$ cat src/rtl/alu_ctrl_seq.sv
// alu_ctrl_seq: registered MIPS ALU control decoder with multi-cycle HI/LO sequencing.
// Latency: single-cycle/illegal ops give o_valid one cycle after accept; MULT/MULTU
// hold BUSY for MUL_LAT cycles, DIV/DIVU for DIV_LAT cycles, o_valid in the last one.
// Backpressure: o_ready is high only in IDLE; i_flush aborts BUSY (no o_valid) and
// blocks accept in IDLE.
//
// Build option: define ALU_CTRL_DIV_EN to support DIV/DIVU. Without it they decode
// as illegal single-cycle ops and no divide-latency logic exists.
//
// Ports:
//   i_clk, i_rst_n        clock, synchronous active-low reset
//   i_valid / o_ready     instruction handshake (i_aluOp, i_func sampled on accept)
//   i_flush               abort current operation / block accept
//   o_valid               one-cycle result strobe, qualifies o_illegal
//   o_aluControl          decoded control word (held between operations)
//   o_multiCycle, o_busy  high while a HI/LO operation is sequencing
//   o_illegal             accepted opcode/func was unsupported
module alu_ctrl_seq #(
  parameter int CTRL_W  = 6,
  parameter int MUL_LAT = 4,
  parameter int DIV_LAT = 32
) (
  input  logic              i_clk,
  input  logic              i_rst_n,
  input  logic              i_valid,
  output logic              o_ready,
  input  logic [5:0]        i_aluOp,
  input  logic [5:0]        i_func,
  input  logic              i_flush,
  output logic              o_valid,
  output logic [CTRL_W-1:0] o_aluControl,
  output logic              o_multiCycle,
  output logic              o_busy,
  output logic              o_illegal
);

  // Parameter sanity, evaluated at elaboration only.
  if (CTRL_W < 6) begin : g_bad_ctrl_w
    $error("alu_ctrl_seq: CTRL_W must be >= 6");
  end
  if (MUL_LAT < 1) begin : g_bad_mul_lat
    $error("alu_ctrl_seq: MUL_LAT must be >= 1");
  end
  if (DIV_LAT < 1) begin : g_bad_div_lat
    $error("alu_ctrl_seq: DIV_LAT must be >= 1");
  end

`ifdef ALU_CTRL_DIV_EN
  localparam int MAX_LAT = (MUL_LAT > DIV_LAT) ? MUL_LAT : DIV_LAT;
`else
  localparam int MAX_LAT = MUL_LAT;
`endif
  localparam int CNT_W = (MAX_LAT > 1) ? $clog2(MAX_LAT) : 1;

  typedef enum logic {IDLE, BUSY} state_t;

  state_t           state;
  state_t           state_nxt;
  logic [CNT_W-1:0] cnt;
  logic [CNT_W-1:0] lat_load;
  logic [CTRL_W-1:0] ctrl_q;
  logic             illegal_q;
  logic             pulse_q;
  logic             accept;
  logic             cnt_zero;

  logic [5:0]       dec_ctrl;
  logic             dec_illegal;
  logic             dec_multi;
`ifdef ALU_CTRL_DIV_EN
  logic             dec_div;
`endif

  // ---------------------------------------------------------------------------
  // Instruction decode
  // ---------------------------------------------------------------------------
  always_comb begin
    dec_ctrl    = 6'b000000;
    dec_illegal = 1'b0;
    dec_multi   = 1'b0;
`ifdef ALU_CTRL_DIV_EN
    dec_div     = 1'b0;
`endif
    case (i_aluOp)
      6'h08, 6'h09, 6'h23, 6'h2B: dec_ctrl = 6'b100000; // ADDI/ADDIU/LW/SW
      6'h04, 6'h05:               dec_ctrl = 6'b100010; // BEQ/BNE
      6'h0A:                      dec_ctrl = 6'b101010; // SLTI
      6'h0B:                      dec_ctrl = 6'b101011; // SLTIU
      6'h0D:                      dec_ctrl = 6'b100101; // ORI
      6'h0E:                      dec_ctrl = 6'b100110; // XORI
      6'h0C:                      dec_ctrl = 6'b100100; // ANDI
      6'h0F:                      dec_ctrl = 6'b111100; // LUI
      6'h00: begin
        case (i_func)
          // ADD..NOR, SLT, SLTU, SLLV, SRLV, SRAV: func passes through
          6'b100000, 6'b100001, 6'b100010, 6'b100011,
          6'b100100, 6'b100101, 6'b100110, 6'b100111,
          6'b101010, 6'b101011,
          6'b000100, 6'b000110, 6'b000111: dec_ctrl = i_func;
          6'b011000, 6'b011001: begin        // MULT/MULTU
            dec_ctrl  = i_func;
            dec_multi = 1'b1;
          end
`ifdef ALU_CTRL_DIV_EN
          6'b011010, 6'b011011: begin        // DIV/DIVU
            dec_ctrl  = i_func;
            dec_multi = 1'b1;
            dec_div   = 1'b1;
          end
`endif
          default: dec_illegal = 1'b1;
        endcase
      end
      default: dec_illegal = 1'b1;
    endcase
  end

  // Counter is loaded with LAT-1 so that counter==0 marks the final BUSY cycle.
  always_comb begin
`ifdef ALU_CTRL_DIV_EN
    lat_load = dec_div ? CNT_W'(DIV_LAT - 1) : CNT_W'(MUL_LAT - 1);
`else
    lat_load = CNT_W'(MUL_LAT - 1);
`endif
  end

  assign accept   = i_valid && (state == IDLE) && !i_flush;
  assign cnt_zero = (cnt == '0);

  // ---------------------------------------------------------------------------
  // FSM: state register
  // ---------------------------------------------------------------------------
  always_ff @(posedge i_clk) begin
    if (!i_rst_n) begin
      state <= IDLE;
    end else begin
      state <= state_nxt;
    end
  end

  // FSM: next state. Flush wins over counter expiry.
  always_comb begin
    state_nxt = state;
    case (state)
      IDLE: if (accept && dec_multi) state_nxt = BUSY;
      BUSY: if (i_flush || cnt_zero) state_nxt = IDLE;
      default: state_nxt = IDLE;
    endcase
  end

  // FSM: outputs. The multi-cycle o_valid is combinational so it lands in the
  // last BUSY cycle and can be suppressed by a same-cycle flush.
  always_comb begin
    o_ready      = (state == IDLE);
    o_busy       = (state == BUSY);
    o_multiCycle = (state == BUSY);
    o_valid      = pulse_q || ((state == BUSY) && cnt_zero && !i_flush);
  end

  // ---------------------------------------------------------------------------
  // Datapath registers
  // ---------------------------------------------------------------------------
  always_ff @(posedge i_clk) begin
    if (!i_rst_n) begin
      cnt       <= '0;
      ctrl_q    <= '0;
      illegal_q <= 1'b0;
      pulse_q   <= 1'b0;
    end else begin
      pulse_q <= accept && !dec_multi;
      // Control word is only replaced on accept, so it is retained through
      // flushes and idle periods.
      if (accept) begin
        ctrl_q    <= CTRL_W'(dec_ctrl);
        illegal_q <= dec_illegal;
      end
      if (accept && dec_multi) begin
        cnt <= lat_load;
      end else if (state == BUSY) begin
        cnt <= (i_flush || cnt_zero) ? '0 : cnt - CNT_W'(1);
      end
    end
  end

  assign o_aluControl = ctrl_q;
  assign o_illegal    = illegal_q;

endmodule

$ cat config.mk
export PLATFORM = asap7
export DESIGN_NAME = alu_ctrl_seq
export DESIGN_NICKNAME = d
export VERILOG_FILES = /design/src/rtl/alu_ctrl_seq.sv
export SDC_FILE = /design/constraint.sdc
export NUM_CORES = 1
export LEC_CHECK = 0
export BUFFER_PORTS_ARGS = -buffer_cell BUFx3_ASAP7_75t_R
export CORE_UTILIZATION = 40
export CORNER = BC
export CTS_CLUSTER_DIAMETER = 8
export CTS_CLUSTER_SIZE = 14
export DETAILED_ROUTE_END_ITERATION = 8
export PLACE_DENSITY = 0.74
export RECOVER_POWER = 25
export SYNTH_ARGS = -nofsm -noshare
export SYNTH_HDL_FRONTEND = slang
export SYNTH_SLANG_ARGS = --single-unit
$ cat constraint.sdc
# times in ps, capacitances in fF
create_clock -name i_clk -period 340 [get_ports i_clk]
set_input_delay 17 -clock i_clk [delete_from_list [all_inputs] [get_ports i_clk]]
set_output_delay 17 -clock i_clk [all_outputs]
set_load 1 [all_outputs]
**After elaboration in Yosys (flattened, before gate mapping)**

Index checks and enable logic that the tools add are counted.

- Register bits after elaboration: 11
- Output and inout bits: 11
- Bits of input ports: 16

- Equality and inequality tests: 27
- Bitwise gates (word level): 1
- Multiplexer cells: 12
- Add/sub/neg operators: 1
- Reduce and logical (&&, ||, !) cells: 18

Operators with widths:

| cell | count |
|---|---|
| $eq A6 B6 Y1 const B | 12 |
| $pmux W6 S9 | 1 |
| $eq A6 B4 Y1 const B | 8 |
| $eq A6 B3 Y1 const B | 5 |
| $reduce_or A15 Y1 | 1 |
| $eq A6 B5 Y1 const B | 2 |
| $reduce_or A12 Y1 | 1 |
| $logic_and A1 B1 Y1 | 6 |
| $logic_not A6 Y1 | 1 |
| $mux W2 | 3 |
| $mux W6 | 1 |
| $mux W1 | 5 |
| $pmux W1 S2 | 2 |
| $reduce_or A2 Y1 | 2 |
| $reduce_or A4 Y1 | 1 |
| $logic_not A1 Y1 | 2 |
| $logic_not A2 Y1 | 1 |
| $logic_or A1 B1 Y1 | 2 |
| $reduce_bool A2 Y1 | 1 |
| $sub A2 B1 Y2 const B | 1 |
| $not A1 Y1 | 1 |

**Depth between registers and ports, before layout**

Gate-level depths: netlist of run 1.

- Word-level depth: 7
- Mapped depth: 5
- Depth with buffers taken out: 5

**Worst setup path before layout of run 1**

No wires, ideal clock.

- Path kind: reg2reg
- Start: reg state, in the netlist o_busy
- End: reg ctrl_q[3], in the netlist o_aluControl[3]
- Data required time: 333.1 ps
- Path buffers: 1
- Data arrival time: 136.7 ps
- Stages on the path, launching flop included: 6
- Setup time: 6.9 ps
- Path slack: 196.4 ps
- Path through: DFFHQNx1 -> INVx2 -> OR3x1 -> BUFx2 -> OR3x1 -> OA21x2

- Longest elaborated chain between the ends: 3

Ends and longest elaborated chain:

| what | line | RTL |
|---|---|---|
| from (decl) | 57 | `state_t state;` |
| from (signal assigned) | 137 | `state <= state_nxt;` |
| $not A1 Y1 | n/a |  |
| $logic_and A1 B1 Y1 (2 in series) | 127 | `assign accept = i_valid && (state == IDLE) && !i_flush;` |
| to (signal assigned) | 174 | `ctrl_q <= CTRL_W'(dec_ctrl);` |
| to (decl) | 61 | `logic [CTRL_W-1:0] ctrl_q;` |

Every way passes these cells.
A chain may end at the register's enable or synchronous reset.

**Final worst setup path of run 1**

Ends and elaborated chain as after synthesis.

==> results of run 1 <==
-- layer usage --
layer | up-vias | share of wire, %
M1 | 363 | -
M2 | 439 | 37
M3 | 41 | 45
M4 | 19 | 7.3
M5 | 0 | 9.8
M6 | 0 | 0
M7 | - | 0
-- power by group --
group / internal, µW / switching, µW
Sequential: 51.2 / 0.591
Clock: 15.6 / 16.2
Combinational: 13.9 / 12.0
Total: 80.7 / 28.8
-- stage by stage --
step                      worst slack [ps]  std cells  total power (µW)
after global placement                 192        148              79.8
final                                  188        152               110
after floorplan                        196         90              68.5
after detailed placement               190        148              80.0
after CTS                              189        152               111
after global routing                   184        152               113
-- path summary, 6_finish.rpt --
kind | startpoint | end | slack, ps | cells after the start
max reg2reg | o_busy | o_aluControl[3] | 188 | 4
min | i_rst_n | o_busy | 5 | 2
min reg2reg | o_illegal | o_illegal | 46 | 2
max | o_busy | o_aluControl[3] | 188 | 4
-- cell usage in the layout, fill, tap and decap left out, drive strengths merged --
cell    count
AND3        7
AND4        4
AO21        9
AO32        2
AOI211      3
BUF        30
DFFHQN     11
INV        18
NAND2       1
NOR2        4
OA21       17
OA211       3
OAI21       3
OR2         2
OR3         2
-- flip-flops by register name (all words and copies together), names as in the netlist --
register	cells
o_busy	1
o_illegal	1
pulse_q	1
o_aluControl	6
cnt	2
-- worst reg2reg max path: stages (launching register included) --
cell	delay, ps
DFFHQNx1	50
INVx2	13
OR3x1	40
OR3x1	29
OA21x2	17
-- area by class of cell --
cell class	instances	area (µm²)
inverter	18	0.846
multi-input combinational	57	5.79
tap	36	1.05
fill	153	11.0
timing repair buffer	26	2.20
clock buffer	4	0.292
sequential	11	3.21
-- cell families (layout without fill, tap and decap cells) --
| logic type | count (synthesis) | in the layout | share of synthesized area, % |
|---|---|---|---|
| buf+inv | 22 | 48 | 11.9 |
| simple gates | 20 | 20 | 17.7 |
| flops | 11 | 11 | 31.4 |
| compound gates | 37 | 37 | 39.0 |
==> flow_summary.yaml, run 1 <==
pwr:
  powerDensity_nw_per_um2: 8180
  p_leak_uw: 0.00819
  irDropWorstVdd_mv: 3.45
setup_path:
  endpoint_required_time_on_the_critical_path_ps: 366
  crit_fanout: 9
  cpMostUsedCell: "OR3x1"
  endpoint_kind: "register"
  critical_path.slowest_cell: "DFFHQNx1"
  crit_path_cell_trace: "INVx2 -> OR3x1 -> OR3x1 -> OA21x2"
  worstSetupPathType: "reg2reg"
  worst_setup_path_start_kind: "register"
  arrival_ps: 178
  critical_path_buf_inv_count: 1
  cp_top_family: "simple AND/OR/NAND/NOR gates"
  cpPeakStageDelay_ps: 50
logic_synthesis:
  syn_area_per_cell_um2: 0.113
  netlist.top_cell.by_area: "DFFHQNx1"
  synthDominantCellAreaShare_pct: 31.4
  synth_area_um2: 10.2
  dominantRegCellSynth: "DFFHQNx1"
  synthesis.yosys.warnings: 1
  synth_commonest_cells: "OA21x2, INVx1, DFFHQNx1"
  most_numerous_cell_in_the_yosys_netlist: "OA21x2"
  ys_seq_area_share_pct: 31.4
  postSynthRegisterBits: 11
  syn_nets: 106
  ranking_of_synthesized_cells_by_area: "DFFHQNx1, OA21x2, AO21x1"
  synth_cells: 90
  synthDistinctLibCells: 18
  synthArstFlopShare_pct: 0
grt:
  grt_first_pass_wirelength_um: 312
  vias_in_the_first_global_route: 845
  m2_usage_pct: 8.76
  grt_util_m3_pct: 9.18
  grtUsageTotal_pct: 4.88
  grt-ovfl-total: 0
  largest_net_degree_at_the_start_of_global_routing: 12
  global_route_layer_with_the_greatest_usage: "M3"
  groute.layer.m4.usage_pct: 1.84
outcome:
  result_of_the_run: "finished clean"
cts:
  worstSkewPairLatency_ps: 29
  cts-hold-fix-buffers: 0
  cts_max_path_buffers: 2
  cts_tree: "done"
  path_clk_slew_ps: 15
  cts-root-buf: "BUFx2"
  post_cts_resized: 0
  post-cts-setup-buffers: 0
  clock_tree.htree_level_count: 1
  numClockSinks: 11
  tritoncts_buffers: 3
floorplanning:
  row_count: 18
  dieHeight_um: 7.05
  die-width_um: 7.05
  starting_density_of_the_core_pct: 41.8
  placeableCoreArea_um2: 24.4
  floorplan.die_area_um2: 49.7
  top_level_ports: 27
route:
  detailroute.via_count: 862
  routed_wirelength_um: 193
  drt-wirelength-per-cell_um: 1.27
  drt-vias-per-instance: 5.67
  m3_routed_wl_um: 86
  drt-pass1-iter-count: 2
  drt_first_iter_violations: 9
  route.layer.m2.wl_um: 72
  wl_m4_um: 14
  drc: 0
  drt.antenna.violating_nets: 0
timing:
  fin_worst_skew_ps: 1.89
  finalSetupViolCount: 0
  timing.final.crit_period_ps: 152
  setup-tns-final_ps: 0
  hold_slack_ps: 4.97
  rsz_0062_raised_after_global_routing: "no"
  slew_violations: 0
  report.final.hold_viol_count: 0
  rel_slew_slack_pct: 84.2
  timing_worst_slew_pin_value_ps: 50.5
  layout_worst_path_cycle_share_pct: 44.6
  clock.fmax_ghz: 6.60
cells_and_area:
  num_antenna_cells: 0
  drive_gt1_share_pct: 47.4
  utilization_pct: 54.8
  area_delta_synth_final_pct: 31.1
  finalInstanceArea_um2: 13.4
  nets: 133
placement:
  place.port_buffers: 26
  gp_routability_congestion: 0.458
  post_dp_cell_area_um2: 13.2
  hpwlAfterDp_um: 161
min_path:
  hold_class: "in2reg"
run:
  max-cap-violations: 0
Note: power is estimated with default switching activity, not from simulation.
==> run 2: changes to the inputs <==
Clock period 340 ps to 160 ps, I/O delays scaled along.
==> run 2 against run 1 <==
Sequential share of layout area decreased by 0.13 points. Flip-flop and latch count unchanged. Combinational power increased by 120%. Largest cell class unchanged. Fmax increased by 1.8%. Final cell count increased by 0.66%. Wire length increased by 7.3%. Highest routed layer unchanged. Core utilization increased by 0.30 points. First-iteration DRC count increased to 2.8 times the previous value. Worst setup slack got worse by 180 ps. Sequential power increased by 110%. Critical endpoint unchanged. Worst hold slack got worse by 1.5 ps.
==> flow_summary.yaml, run 2 (synthesized netlist as in run 1, its figures left out) <==
route:
  drt-pass1-iter-count: 3
  drt-wirelength-per-cell_um: 1.35
  wl_m4_um: 17
  drt-vias-per-instance: 5.73
  routed_wirelength_um: 207
  route.layer.m2.wl_um: 74
  m3_routed_wl_um: 98
  drt.antenna.violating_nets: 0
  detailroute.via_count: 876
  drt_first_iter_violations: 25
  drc: 0
setup_path:
  crit_fanout: 9
  arrival_ps: 176
  endpoint_required_time_on_the_critical_path_ps: 187
  worst_setup_path_start_kind: "register"
  worstSetupPathType: "reg2reg"
  endpoint_kind: "register"
cells_and_area:
  utilization_pct: 55.1
  area_delta_synth_final_pct: 31.9
  layout_commonest_cell: "BUFx3"
  largest_register_ff_count: 6
  layout_common_cells: "BUFx3, OA21x2, INVx1"
  num_antenna_cells: 0
  nets: 134
  drive_gt1_share_pct: 47.9
  finish.cell_count_without_fillers: 153
grt:
  largest_net_degree_at_the_start_of_global_routing: 12
  grt-ovfl-total: 0
  grt_first_pass_wirelength_um: 356
  vias_in_the_first_global_route: 879
  grtUsageTotal_pct: 5.57
timing:
  clock.fmax_ghz: 6.72
  layout_worst_path_cycle_share_pct: 93.0
  report.final.hold_viol_count: 0
  slew_violations: 0
  setup_slack_of_the_critical_path_after_layout_ps: 11.2
  timing_worst_slew_pin_value_ps: 52.2
  rel_slew_slack_pct: 83.7
  setup-tns-final_ps: 0
  finalSetupViolCount: 0
  fin_worst_skew_ps: 1.42
  rsz_0062_raised_after_global_routing: "no"
  timing.final.crit_period_ps: 149
floorplanning:
  top_level_ports: 27
  row_count: 18
  floorplan.die_area_um2: 49.7
  dieHeight_um: 7.05
  placeableCoreArea_um2: 24.4
  starting_density_of_the_core_pct: 41.8
  die-width_um: 7.05
run:
  max-cap-violations: 0
placement:
  placed_cells_incl_taps: 148
  place_ws_ps: 11.7
  hpwlAfterDp_um: 169
  place.port_buffers: 26
  gp_routability_congestion: 0.470
cts:
  cts_max_path_buffers: 2
  path_clk_slew_ps: 16
  post-cts-setup-buffers: 0
  tritoncts_buffers: 3
  worstSkewPairLatency_ps: 29
  cts-root-buf: "BUFx2"
  numClockSinks: 11
  cts_tree: "done"
  clock_tree.htree_level_count: 1
outcome:
  result_of_the_run: "finished clean"
pwr:
  p_leak_uw: 0.00824
  powerDensity_nw_per_um2: 17400
  irDropWorstVdd_mv: 5.91
min_path:
  hold_class: "in2reg"
## run 2: cell count changes in the layout (fill, tap and decap cells not counted), sizes merged
cell,previous run,this run
BUF,30,31
## run 2: metrics by stage
stage               hold slack [ps]  cell area (µm²)  power (µW)
floorplan                      12.2             10.2         146
global placement               29.4             13.2         170
detailed placement             29.5             13.2         170
CTS                            2.91             13.5         237
global route                   2.14             13.5         242
finish                         3.44             13.5         235
## run 2: path summary, 6_finish.rpt
kind	start	to	slack (ps)	cells after the start
worst max-delay path	o_busy	o_aluControl[3]	11	4
worst min-delay path	i_func[1]	o_aluControl[1]	3	3
worst max register to register	o_busy	o_aluControl[3]	11	4
worst min register to register	o_illegal	o_illegal	47	2
## run 2: timing repair
item                                    4_1_cts  5_1_grt
endpoints found under the hold margin         3        0
hold buffers                                  1        0
endpoints found under the setup margin        0        0
gates resized for setup                       0        0
## run 2: area by class of cell
cell class	count	area (µm²)
fillers	143	10.9
well taps	36	1.05
inverters	18	0.846
flip-flops and latches	11	3.21
clock buffers	4	0.292
repair buffers	27	2.27
multi-input cells	57	5.79
## run 2: per-layer routing
| layer | GRT usage, % | part of all wire (%) |
|---|---|---|
| M2 | 10.8 | 36 |
| M3 | 11.0 | 47 |
| M4 | 1.75 | 8.2 |
| M5 | 3.84 | 7.7 |
| M6 | 0 | 0 |
| M7 | 0 | 0 |
## run 2: worst max-delay path: stages (launching register included)
cell and delay, ps:
DFFHQNx1 49, INVx2 13, OR3x1 39, OR3x1 27, OA21x2 17
## run 2: power by group
part / internal, µW / switching (µW) / total [µW]
Clock: 33.2 / 35.7 / 68.8
Sequential: 109 / 1.32 / 110
Combinational: 29.9 / 25.9 / 55.8
==> run 3: changes to the inputs <==
Settings changed: CAP_MARGIN from default to 20, PLACE_DENSITY 0.74 to 0.69.
==> run 3 against run 2 <==
First-iteration DRC count grew 16%. Clock skew is essentially flat. Highest routed layer unchanged. Clock power shrank 1%. Non-clock buffer count is the same. Critical path depth is the same. Largest power group unchanged.
==> flow_summary.yaml, run 3 (synthesized netlist as in run 1, its figures left out) <==
route:
  drt_first_iter_violations: 29
  detailroute.via_count: 876
  drt-vias-per-instance: 5.73
  wl_m4_um: 19
  drt-wirelength-per-cell_um: 1.33
  routed_wirelength_um: 203
  drt-pass1-iter-count: 3
  drt.antenna.violating_nets: 0
  route.layer.m2.wl_um: 72
  drc: 0
  m3_routed_wl_um: 98
setup_path:
  critical_path.slowest_cell: "DFFHQNx1"
  cpMostUsedCell: "OR3x1"
  crit_path_cell_trace: "INVx2 -> OR3x1 -> OR3x1 -> OA21x2"
  reg2reg_setup_slack_ps: 11
  endpoint_required_time_on_the_critical_path_ps: 187
  worst_setup_path_start_kind: "register"
  arrival_ps: 176
  worstSetupPathType: "reg2reg"
  cpPeakStageDelay_ps: 49
  crit_fanout: 9
  endpoint_kind: "register"
grt:
  largest_net_degree_at_the_start_of_global_routing: 12
  grtUsageTotal_pct: 5.64
  vias_in_the_first_global_route: 883
  grt_first_pass_wirelength_um: 370
  grt-ovfl-total: 0
cts:
  clock_tree.htree_level_count: 1
  numClockSinks: 11
  post-cts-setup-buffers: 0
  cts_max_path_buffers: 2
  worstSkewPairLatency_ps: 29
  cts-root-buf: "BUFx2"
  path_clk_slew_ps: 15
  tritoncts_buffers: 3
  cts_tree: "done"
pwr:
  irDropWorstVdd_mv: 8.87
  power_frac_comb_pct: 23.9
  clkPwrFrac_pct: 29.0
  powerDensity_nw_per_um2: 17400
  p_leak_uw: 0.00824
  p_int_uw: 172
  seq_power_share_pct: 47.1
  p_switching_uw: 61.9
  netSwitchingFraction_pct: 26.5
placement:
  place.port_buffers: 26
  gp_routability_congestion: 0.463
  hpwlAfterDp_um: 168
cells_and_area:
  ff_latch_area_um2: 3.21
  combined_area_of_the_multi_input_logic_cells_um2: 5.79
  num-fill-cells: 149
  layout_commonest_cell: "BUFx3"
  layout_common_cells: "BUFx3, OA21x2, INVx1"
  num_antenna_cells: 0
  utilization_pct: 55.1
  nets: 134
  drive_gt1_share_pct: 47.9
  area_delta_synth_final_pct: 31.9
  largest_register_ff_count: 6
timing:
  timing.final.crit_period_ps: 149
  slew_violations: 0
  report.final.hold_viol_count: 0
  fin_worst_skew_ps: 1.44
  finalSetupViolCount: 0
  setup-tns-final_ps: 0
  clock.fmax_ghz: 6.72
  timing_worst_slew_pin_value_ps: 53.7
  rsz_0062_raised_after_global_routing: "no"
  layout_worst_path_cycle_share_pct: 93.0
  rel_slew_slack_pct: 83.2
  hold_slack_ps: 3.24
floorplanning:
  top_level_ports: 27
  dieHeight_um: 7.05
  placeableCoreArea_um2: 24.4
  floorplan.die_area_um2: 49.7
  die-width_um: 7.05
  starting_density_of_the_core_pct: 41.8
  row_count: 18
run:
  max-cap-violations: 0
outcome:
  result_of_the_run: "finished clean"
min_path:
  hold_class: "in2reg"
## run 3: area by class of cell
| cell class | count | share of cell area (%) |
|---|---|---|
| Multi-Input combinational cell | 57 | 43.0 |
| Sequential cell | 11 | 23.8 |
| Timing Repair Buffer | 27 | 16.9 |
| Tap cell | 36 | 7.80 |
| Inverter | 18 | 6.28 |
| Clock buffer | 4 | 2.17 |
## run 3: final timing paths
check,start,endpoint,cells after the start
worst max-delay path,o_busy,o_aluControl[3],4
worst min-delay path,i_func[1],o_aluControl[1],3
worst max register to register,o_busy,o_aluControl[3],4
worst min register to register,o_illegal,o_illegal,2
## run 3: power by group through the flow
| stage | registers [µW] | logic [µW] | clock network, µW |
|---|---|---|---|
| floorplan | 113 | 32.2 | 0 |
| global placement | 114 | 56.3 | 0 |
| detailed placement | 114 | 56.6 | 0 |
| CTS | 110 | 57.2 | 68.0 |
| global route | 110 | 58.8 | 71.7 |
| finish | 110 | 55.8 | 67.8 |
## run 3: through the flow
step,worst slack [ps],cells,power (µW),area (µm²)
global route,6.35,153,241,13.5
global placement,13.9,148,170,13.2
detailed placement,11.7,148,170,13.2
CTS,12.0,153,235,13.5
finish,11.3,153,234,13.5
floorplan,16.4,90,146,10.2
## run 3: critical path: cells and delay by family, from the launching register on
family                 cells  cell delay (ps)
AOI/OAI and AO/OA          1               17
buffers and inverters      1               13
DFF                        1               49
and+or+nand+nor            2               66
## run 3: layer usage
| metal | part of all wire, % | vias to the layer above | GRT usage, % |
|---|---|---|---|
| M1 | - | 365 | - |
| M2 | 35 | 437 | 11.9 |
| M3 | 48 | 56 | 10.6 |
| M4 | 9.4 | 18 | 2.09 |
| M5 | 6.4 | 0 | 3.24 |
| M6 | 0 | 0 | 0 |
| M7 | 0 | - | 0 |
## run 3: timing repair
| action | 4_1_cts | 5_1_grt |
|---|---|---|
| hold buffers | 1 | 0 |
| resized for setup | 0 | 0 |
| endpoints found under the hold margin | 3 | 0 |
